### config.mk
export PLATFORM = asap7
export DESIGN_NAME = sc_io_datamem_flat
export DESIGN_NICKNAME = d
export VERILOG_FILES = /design/src/rtl/sc_io_datamem_if.sv /design/src/rtl/sc_io_datamem.sv /design/src/flat_wrapper.sv
export SDC_FILE = /design/constraint.sdc
export NUM_CORES = 2
export LEC_CHECK = 0
export BUFFER_PORTS_ARGS = -buffer_cell BUFx2_ASAP7_75t_R
export CORE_ASPECT_RATIO = 1.2
export CORE_MARGIN = 1
export CORE_UTILIZATION = 40
export CORNER = TC
export DETAILED_ROUTE_END_ITERATION = 16
export PLACE_DENSITY_LB_ADDON = 0.12
export SLEW_MARGIN = 25
export SYNTH_ARGS = -nofsm -noshare
export SYNTH_HDL_FRONTEND = slang
export SYNTH_SLANG_ARGS = --single-unit
### constraint.sdc
# times in ps, capacitances in fF
create_clock -name clock -period 500 [get_ports clock]
set_input_delay 50 -clock clock [delete_from_list [all_inputs] [get_ports clock]]
set_output_delay 50 -clock clock [all_outputs]
set_load 3 [all_outputs]
### src/rtl/sc_io_datamem_if.sv
// ----------------------------------------------------------------------------
// sc_io_datamem_if
//   Load/store bus between the single-cycle core datapath and the data-side
//   memory / memory-mapped I/O stage. The bus has no handshake: a store
//   commits on the next rising clock edge, and a load returns in the same
//   cycle.
//
//   Signals:
//     addr  : byte address taken from the ALU result
//     wdata : store data (rs2 value)
//     wmem  : store enable
//     rdata : load data, driven combinationally from addr by the slave
//
//   Modports:
//     master : the core; drives addr, wdata and wmem
//     slave  : the memory stage; drives rdata
// ----------------------------------------------------------------------------
interface sc_io_datamem_if;
    logic [31:0] addr;
    logic [31:0] wdata;
    logic        wmem;
    logic [31:0] rdata;

    modport master (output addr, output wdata, output wmem, input rdata);
    modport slave  (input addr, input wdata, input wmem, output rdata);
endinterface

### src/rtl/sc_io_datamem.sv
// ----------------------------------------------------------------------------
// sc_io_datamem
//   Data-side memory and memory-mapped I/O stage of the single-cycle RISC-V
//   core. It contains a word-addressed data RAM and a small I/O register
//   file. The register file covers switches, keys, LEDs, a hex display, a
//   free-running cycle counter and a compare timer. Loads are combinational,
//   and stores commit on the rising edge of clock.
//
//   Address map:
//     addr[31:8]==0 && addr[7]==1 : I/O registers, offset addr[6:0]
//       0x00 SW    RO  synchronised switches
//       0x04 KEY   RO  synchronised keys (plus press latches, see below)
//       0x08 LED   RW
//       0x0C HEX   RW  six 4-bit digits
//       0x10 CYCLE RW  free-running counter; a write loads it
//       0x14 TCMP  RW  timer compare; a write restarts the timer count
//       0x18 TSTAT W1C bit0 = expired
//     anything else : RAM word addr[RAM_AW+1:2]; upper bits alias
//
//   Ports:
//     clock     : system clock, rising edge
//     resetn    : asynchronous active-low reset
//     bus       : load/store bus (slave modport)
//     sw_in     : raw asynchronous switch pins
//     key_in    : raw asynchronous keys, active high
//     led_out   : LED register
//     hex_out   : hex digit register, digit0 in [3:0]
//     timer_irq : level copy of the timer expired flag
//
//   Optional build macro:
//     SC_IO_KEY_EDGE_EN : adds sticky key-press latches in KEY[7:4].
//     These latches are cleared by writing 1 to the matching bits of KEY.
// ----------------------------------------------------------------------------
module sc_io_datamem #(
    parameter int RAM_AW = 6,
    parameter int SW_W   = 10,
    parameter int LED_W  = 10
) (
    input  logic              clock,
    input  logic              resetn,
    sc_io_datamem_if.slave    bus,
    input  logic [SW_W-1:0]   sw_in,
    input  logic [3:0]        key_in,
    output logic [LED_W-1:0]  led_out,
    output logic [23:0]       hex_out,
    output logic              timer_irq
);

    // I/O register word offsets (addr[6:2]).
    typedef enum logic [4:0] {
        REG_SW    = 5'h00,
        REG_KEY   = 5'h01,
        REG_LED   = 5'h02,
        REG_HEX   = 5'h03,
        REG_CYCLE = 5'h04,
        REG_TCMP  = 5'h05,
        REG_TSTAT = 5'h06
    } io_reg_e;

    // ---------------------------------------------------------------- decode
    logic              io_sel;
    logic [4:0]        io_word;
    logic [RAM_AW-1:0] ram_idx;
    logic              io_we;
    logic              ram_we;

    assign io_sel  = (bus.addr[31:8] == 24'h0) && bus.addr[7];
    assign io_word = bus.addr[6:2];
    assign ram_idx = bus.addr[RAM_AW+1:2];
    assign io_we   = bus.wmem && io_sel;
    assign ram_we  = bus.wmem && !io_sel;

    // The core issues word accesses only, so the byte offset is unused.
    logic unused_byte_offset;
    assign unused_byte_offset = ^bus.addr[1:0];

    // ---------------------------------------------------------------- RAM
    logic [31:0] mem [2**RAM_AW];

    // NOTE: the RAM array has no reset branch. This lets it map onto plain
    // memory. Software must store a word before it loads that word.
    always_ff @(posedge clock) begin
        if (ram_we) begin
            mem[ram_idx] <= bus.wdata;
        end
    end

    // ---------------------------------------------------------- synchronisers
    logic [SW_W-1:0] sw_s1, sw_s2;
    logic [3:0]      key_s1, key_s2;

    // NOTE: sequential state always uses non-blocking assignments. This way
    // every flop samples the values from before the edge, and the two-stage
    // synchroniser really is two stages.
    always_ff @(posedge clock or negedge resetn) begin
        if (!resetn) begin
            sw_s1  <= '0;
            sw_s2  <= '0;
            key_s1 <= '0;
            key_s2 <= '0;
        end else begin
            sw_s1  <= sw_in;
            sw_s2  <= sw_s1;
            key_s1 <= key_in;
            key_s2 <= key_s1;
        end
    end

    // ---------------------------------------------------------- I/O registers
    logic [LED_W-1:0] led;
    logic [23:0]      hex;
    logic [31:0]      cycle;
    logic [31:0]      tcmp;
    logic [31:0]      tcnt;
    logic             expired;

    logic led_we, hex_we, cycle_we, tcmp_we, tstat_clr;
    logic expire_evt;

    assign led_we    = io_we && (io_word == REG_LED);
    assign hex_we    = io_we && (io_word == REG_HEX);
    assign cycle_we  = io_we && (io_word == REG_CYCLE);
    assign tcmp_we   = io_we && (io_word == REG_TCMP);
    assign tstat_clr = io_we && (io_word == REG_TSTAT) && bus.wdata[0];

    // A zero compare value parks the timer, so a match counts only when
    // the compare value is non-zero.
    assign expire_evt = (tcmp != 32'h0) && (tcnt == tcmp);

    always_ff @(posedge clock or negedge resetn) begin
        if (!resetn) begin
            led     <= '0;
            hex     <= '0;
            cycle   <= '0;
            tcmp    <= '0;
            tcnt    <= '0;
            expired <= 1'b0;
        end else begin
            if (led_we) led <= bus.wdata[LED_W-1:0];
            if (hex_we) hex <= bus.wdata[23:0];

            // A software load of the counter takes priority over the increment.
            cycle <= cycle_we ? bus.wdata : cycle + 32'd1;

            // Writing the compare value restarts the count. A match also
            // reloads the count, so the timer period is TCMP+1 clocks.
            if (tcmp_we) begin
                tcmp <= bus.wdata;
                tcnt <= '0;
            end else if (tcmp == 32'h0 || expire_evt) begin
                tcnt <= '0;
            end else begin
                tcnt <= tcnt + 32'd1;
            end

            // Set beats clear, so an expiry that lands on a clear is not lost.
            expired <= expire_evt || (expired && !tstat_clr);
        end
    end

    assign led_out   = led;
    assign hex_out   = hex;
    assign timer_irq = expired;

    // ------------------------------------------------------------ key value
    logic [31:0] key_value;

`ifdef SC_IO_KEY_EDGE_EN
    logic [3:0] key_d;
    logic [3:0] key_evt;
    logic [3:0] key_rise;
    logic [3:0] key_clr;

    assign key_rise = key_s2 & ~key_d;
    assign key_clr  = (io_we && (io_word == REG_KEY)) ? bus.wdata[7:4] : 4'h0;

    always_ff @(posedge clock or negedge resetn) begin
        if (!resetn) begin
            key_d   <= '0;
            key_evt <= '0;
        end else begin
            key_d   <= key_s2;
            key_evt <= key_rise | (key_evt & ~key_clr);
        end
    end

    assign key_value = {24'h0, key_evt, key_s2};
`else
    assign key_value = {28'h0, key_s2};
`endif

    // ------------------------------------------------------------- read mux
    logic [31:0] io_rdata;

    // NOTE: the combinational read mux assigns a default value first. Every
    // path then drives io_rdata, so no latch can be inferred for the
    // unmapped offsets.
    always_comb begin
        io_rdata = 32'h0;
        case (io_word)
            REG_SW:    io_rdata = {{(32-SW_W){1'b0}}, sw_s2};
            REG_KEY:   io_rdata = key_value;
            REG_LED:   io_rdata = {{(32-LED_W){1'b0}}, led};
            REG_HEX:   io_rdata = {8'h0, hex};
            REG_CYCLE: io_rdata = cycle;
            REG_TCMP:  io_rdata = tcmp;
            REG_TSTAT: io_rdata = {31'h0, expired};
            default:   io_rdata = 32'h0;
        endcase
    end

    assign bus.rdata = io_sel ? io_rdata : mem[ram_idx];

endmodule

### src/flat_wrapper.sv
// flat-port wrapper written by rule: the top's interface ports become plain ports
module sc_io_datamem_flat 
#(
    parameter int RAM_AW = 6,
    parameter int SW_W   = 10,
    parameter int LED_W  = 10
)
  (clock, resetn, sw_in, key_in, led_out, hex_out, timer_irq, bus_addr, bus_wdata, bus_wmem, bus_rdata);
  sc_io_datamem_if bus_i ();
  input  logic clock;
  input  logic resetn;
  input  logic [SW_W-1:0] sw_in;
  input  logic [3:0] key_in;
  output logic [LED_W-1:0] led_out;
  output logic [23:0] hex_out;
  output logic timer_irq;
  input wire logic [$bits(bus_i.addr)-1:0] bus_addr;
  input wire logic [$bits(bus_i.wdata)-1:0] bus_wdata;
  input wire logic [$bits(bus_i.wmem)-1:0] bus_wmem;
  output wire logic [$bits(bus_i.rdata)-1:0] bus_rdata;
  assign bus_i.addr = bus_addr;
  assign bus_i.wdata = bus_wdata;
  assign bus_i.wmem = bus_wmem;
  assign bus_rdata = bus_i.rdata;
  sc_io_datamem #(.RAM_AW(RAM_AW), .SW_W(SW_W), .LED_W(LED_W)) u_core (.clock(clock), .resetn(resetn), .bus(bus_i), .sw_in(sw_in), .key_in(key_in), .led_out(led_out), .hex_out(hex_out), .timer_irq(timer_irq));
endmodule
==> results.json <==
{
  "global_route_wire_length_before_repair_um": 60000,
  "dr.pass1.iters": 5,
  "min_period_ps": 507,
  "post-place-cells": 11900,
  "cts.reportedPaths.clkPinSlew_ps": 18,
  "top_level_ports": 148,
  "die_width_um": 57.6,
  "clkLatencyLatePin_ps": 132,
  "maximum_net_fanout_on_the_critical_path": 64,
  "distinct_cell_type_count_after_synthesis": 43,
  "fp-row-count": 246,
  "power_density_nw_per_um2": 9610,
  "finalWeightedCongestion": 0.576,
  "route.final.wire_length_um": 43200,
  "worst-r2r-setup-slack_ps": 67,
  "postLayoutCoreUtil_pct": 43.0,
  "route.detailed.drc": 0,
  "grt_start_max_net_pins": 75,
  "clock_root_buffer": "BUFx16f_ASAP7_75t_R",
  "die_area_um2": 3960,
  "clkSinkCount": 2207,
  "drt_first_iter_violations": 2422,
  "die_h_um": 68.7,
  "core_um2": 3690,
  "maxCapViolations": 0,
  "syn_to_final_growth_pct": 7.05,
  "hold_class": "primary input to flop",
  "placement.io_buffers": 145,
  "timing.final.ws_setup_ps": -7.23,
  "synth_flop_cell": "DFFHQNx1_ASAP7_75t_R",
  "fin_crit_sh_pct": 101,
  "grt_pass1_vias": 89200,
  "synth-warning-count": 1,
  "synth-seq-area-share_pct": 44.3,
  "power.static_leakage_nw": 1320,
  "track_usage_pct": 12.6,
  "setup.worst_path.class": "primary input to output port",
  "insertedDiodeCount": 0,
  "grt_setup_unrepaired": "true",
  "worst_clock_skew_ps": 12.0,
  "drt_wl_cell_um": 3.50,
  "globalRoute.totalOverflow": 0,
  "crit_arrival_ps": 457,
  "cts-htree-levels": 3,
  "antenna_violating_nets_post_route": 0,
  "final_layout_size_suffix_gt1_share_pct": 20.5,
  "post_synth_instance_area_um2": 1480,
  "synth_instances": 11500,
  "status": "finished with violations",
  "timing_worst_slew_pin_value_ps": 278,
  "cts_buffers": 123,
  "final_nets": 11600,
  "tritoncts": "built",
  "upper_clock_frequency_limit_mhz": 1970,
  "cp_data_required_time_ps": 450,
  "slew_headroom_pct": 13.0,
  "syn_area_per_cell_um2": 0.129,
  "max-clock-path-buffers": 4,
  "starting_utilization_of_the_core_area_pct": 40.2,
  "timing_max_transition_violations_final": 0,
  "ys_seq_elements": 2207,
  "instances_no_fill": 12300,
  "vias": 104000,
  "routed_via_density": 8.44,
  "max-vdd-ir-drop_v": 0.00458,
  "timing.final.hold_violations": 0,
  "finalSetupViolations": 1,
  "setup_tns_ps": -7.23,
  "violations": "setup timing",
  "critical_path.endpoint_type": "output port",
  "async_reset_ff_share_pct": 7.20,
  "detailedPlacementHpwl_um": 27800,
  "worstSetupStartpointType": "primary input"
}
-- per-layer routing --
metal | track usage, % | wire length (µm) | up-vias
M6 | 0 | 0 | 0
M2 | 29.5 | 17000 | 59900
M7 | 0 | 0 | -
M4 | 2.87 | 3930 | 385
M3 | 27.1 | 21700 | 5523
M5 | 1.26 | 607 | 2
M1 | - | - | 38300
-- logic make-up after synthesis --
logic type / synth area share [%]
xor+xnor: 0.519
simple gates: 21.4
buf+inv: 7.78
other cells: 0.00295
compound gates: 26.0
flops: 44.3
-- cell type report --
class / instances / area (µm²)
Sequential cell: 2207 / 657
Clock inverter: 17 / 1.69
Multi-Input combinational cell: 7399 / 711
Fill cell: 17500 / 2100
Tap cell: 740 / 21.6
Inverter: 745 / 32.8
Clock buffer: 200 / 64.1
Timing Repair Buffer: 872 / 92.9
Tie cell: 159 / 6.95
-- placed cells by master (no fill, tap or decap), types with 202 or more instances in the layout --
cell type / synthesis / routed
AO21x1_ASAP7_75t_R: 2343 / 2343
INVx1_ASAP7_75t_R: 745 / 741
DFFHQNx1_ASAP7_75t_R: 2048 / 2048
NAND2x1_ASAP7_75t_R: 711 / 711
BUFx2_ASAP7_75t_R: 1128 / 354
BUFx6f_ASAP7_75t_R: 3 / 217
NOR2x1_ASAP7_75t_R: 2104 / 2103
OA211x2_ASAP7_75t_R: 597 / 597
OAI21x1_ASAP7_75t_R: 226 / 226
OR3x1_ASAP7_75t_R: 202 / 202
BUFx3_ASAP7_75t_R: 3 / 273
-- critical path: stages --
cell                 delay [ps]
BUFx8_ASAP7_75t_R            23
INVx6_ASAP7_75t_R            29
BUFx6f_ASAP7_75t_R           35
OA211x2_ASAP7_75t_R          81
OA21x2_ASAP7_75t_R           28
AO221x1_ASAP7_75t_R          39
AO22x2_ASAP7_75t_R           34
OA31x2_ASAP7_75t_R           35
BUFx3_ASAP7_75t_R            28
-- report_power, final --
part,internal [mW],total [mW],switching [mW]
Clock,2.83,4.73,1.90
Sequential,6.73,7.49,0.758
Combinational,1.78,3.05,1.27
Total,11.3,15.3,3.93
-- path summary, 6_finish.rpt --
path                       depth (start not counted)                       start                             end
max                                                9                 bus_addr[2]                   bus_rdata[16]
min                                                5               bus_wdata[22]    u_core.mem[34][22]$_DFFE_PP_
max reg2reg                                        6    u_core.tcnt[1]$_DFF_PN0_       u_core.tcnt[27]$_DFF_PN0_
min reg2reg                                        1  u_core.key_s1[1]$_DFF_PN0_      u_core.key_s2[1]$_DFF_PN0_
max in group asynchronous                          7                      resetn       u_core.tcnt[10]$_DFF_PN0_
min in group asynchronous                          7                      resetn  u_core.hex_out[15]$_DFFE_PN0P_
-- state kept, by name (all words and copies together), names as in the netlist --
register,flops
u_core.hex_out,24
u_core.sw_s1,10
u_core.timer_irq,1
u_core.sw_s2,10
u_core.led_out,10
u_core.tcmp,32
u_core.key_s1,4
u_core.key_s2,4
u_core.mem,2048
u_core.tcnt,32
u_core.cycle,32
-- cell usage after synthesis, types with 5 or more instances --
master / instances / area, µm²
OA222x2_ASAP7_75t_R: 19 / 3.32
AND2x2_ASAP7_75t_R: 153 / 13.4
OA33x2_ASAP7_75t_R: 14 / 2.04
AND3x1_ASAP7_75t_R: 158 / 13.8
DFFASRHQNx1_ASAP7_75t_R: 159 / 60.3
OR3x1_ASAP7_75t_R: 202 / 17.7
AO32x1_ASAP7_75t_R: 6 / 0.700
OA22x2_ASAP7_75t_R: 30 / 4.37
AND5x1_ASAP7_75t_R: 5 / 0.583
NAND2x1_ASAP7_75t_R: 711 / 62.2
XOR2x2_ASAP7_75t_R: 43 / 6.90
OAI21x1_ASAP7_75t_R: 226 / 26.4
OA21x2_ASAP7_75t_R: 144 / 14.7
XNOR2x2_ASAP7_75t_R: 5 / 0.802
AOI221x1_ASAP7_75t_R: 37 / 7.55
DFFHQNx1_ASAP7_75t_R: 2048 / 597
OA211x2_ASAP7_75t_R: 597 / 69.6
OR2x2_ASAP7_75t_R: 167 / 14.6
NOR2x1_ASAP7_75t_R: 2104 / 184
INVx1_ASAP7_75t_R: 745 / 32.6
BUFx2_ASAP7_75t_R: 1128 / 82.2
AND4x1_ASAP7_75t_R: 28 / 2.86
AO22x1_ASAP7_75t_R: 5 / 0.656
OA221x2_ASAP7_75t_R: 13 / 3.03
OAI22x1_ASAP7_75t_R: 71 / 10.4
AO221x1_ASAP7_75t_R: 142 / 20.7
OA31x2_ASAP7_75t_R: 26 / 5.69
AO31x2_ASAP7_75t_R: 13 / 3.03
OR5x1_ASAP7_75t_R: 12 / 1.40
OR4x1_ASAP7_75t_R: 59 / 6.02
AO33x2_ASAP7_75t_R: 45 / 6.56
AO21x1_ASAP7_75t_R: 2343 / 205
-- repair_timing --
| action | 4_1_cts | 5_1_grt |
|---|---|---|
| setup endpoints to repair | 15 | 25 |
| hold buffers | 193 | 9 |
| pin swaps | 68 | 22 |
| setup buffers | 30 | 1 |
| endpoints found under the hold margin | 971 | 122 |
-- per-stage QoR --
step / cell area [µm²] / setup slack, ps / hold slack [ps] / total power, mW
6_report: 1590 / -7.23 / 12.3 / 15.3
5_1_grt: 1590 / -9.80 / 1.53 / 15.7
4_1_cts: 1580 / -11.8 / 0.331 / 15.3
3_5_place_dp: 1500 / 2.45 / 47.4 / 10.6
3_3_place_gp: 1500 / 3.05 / 48.1 / 10.6
2_1_floorplan: 1490 / 89.1 / 28.8 / 10.2
Power figures use the tool's default switching activity.
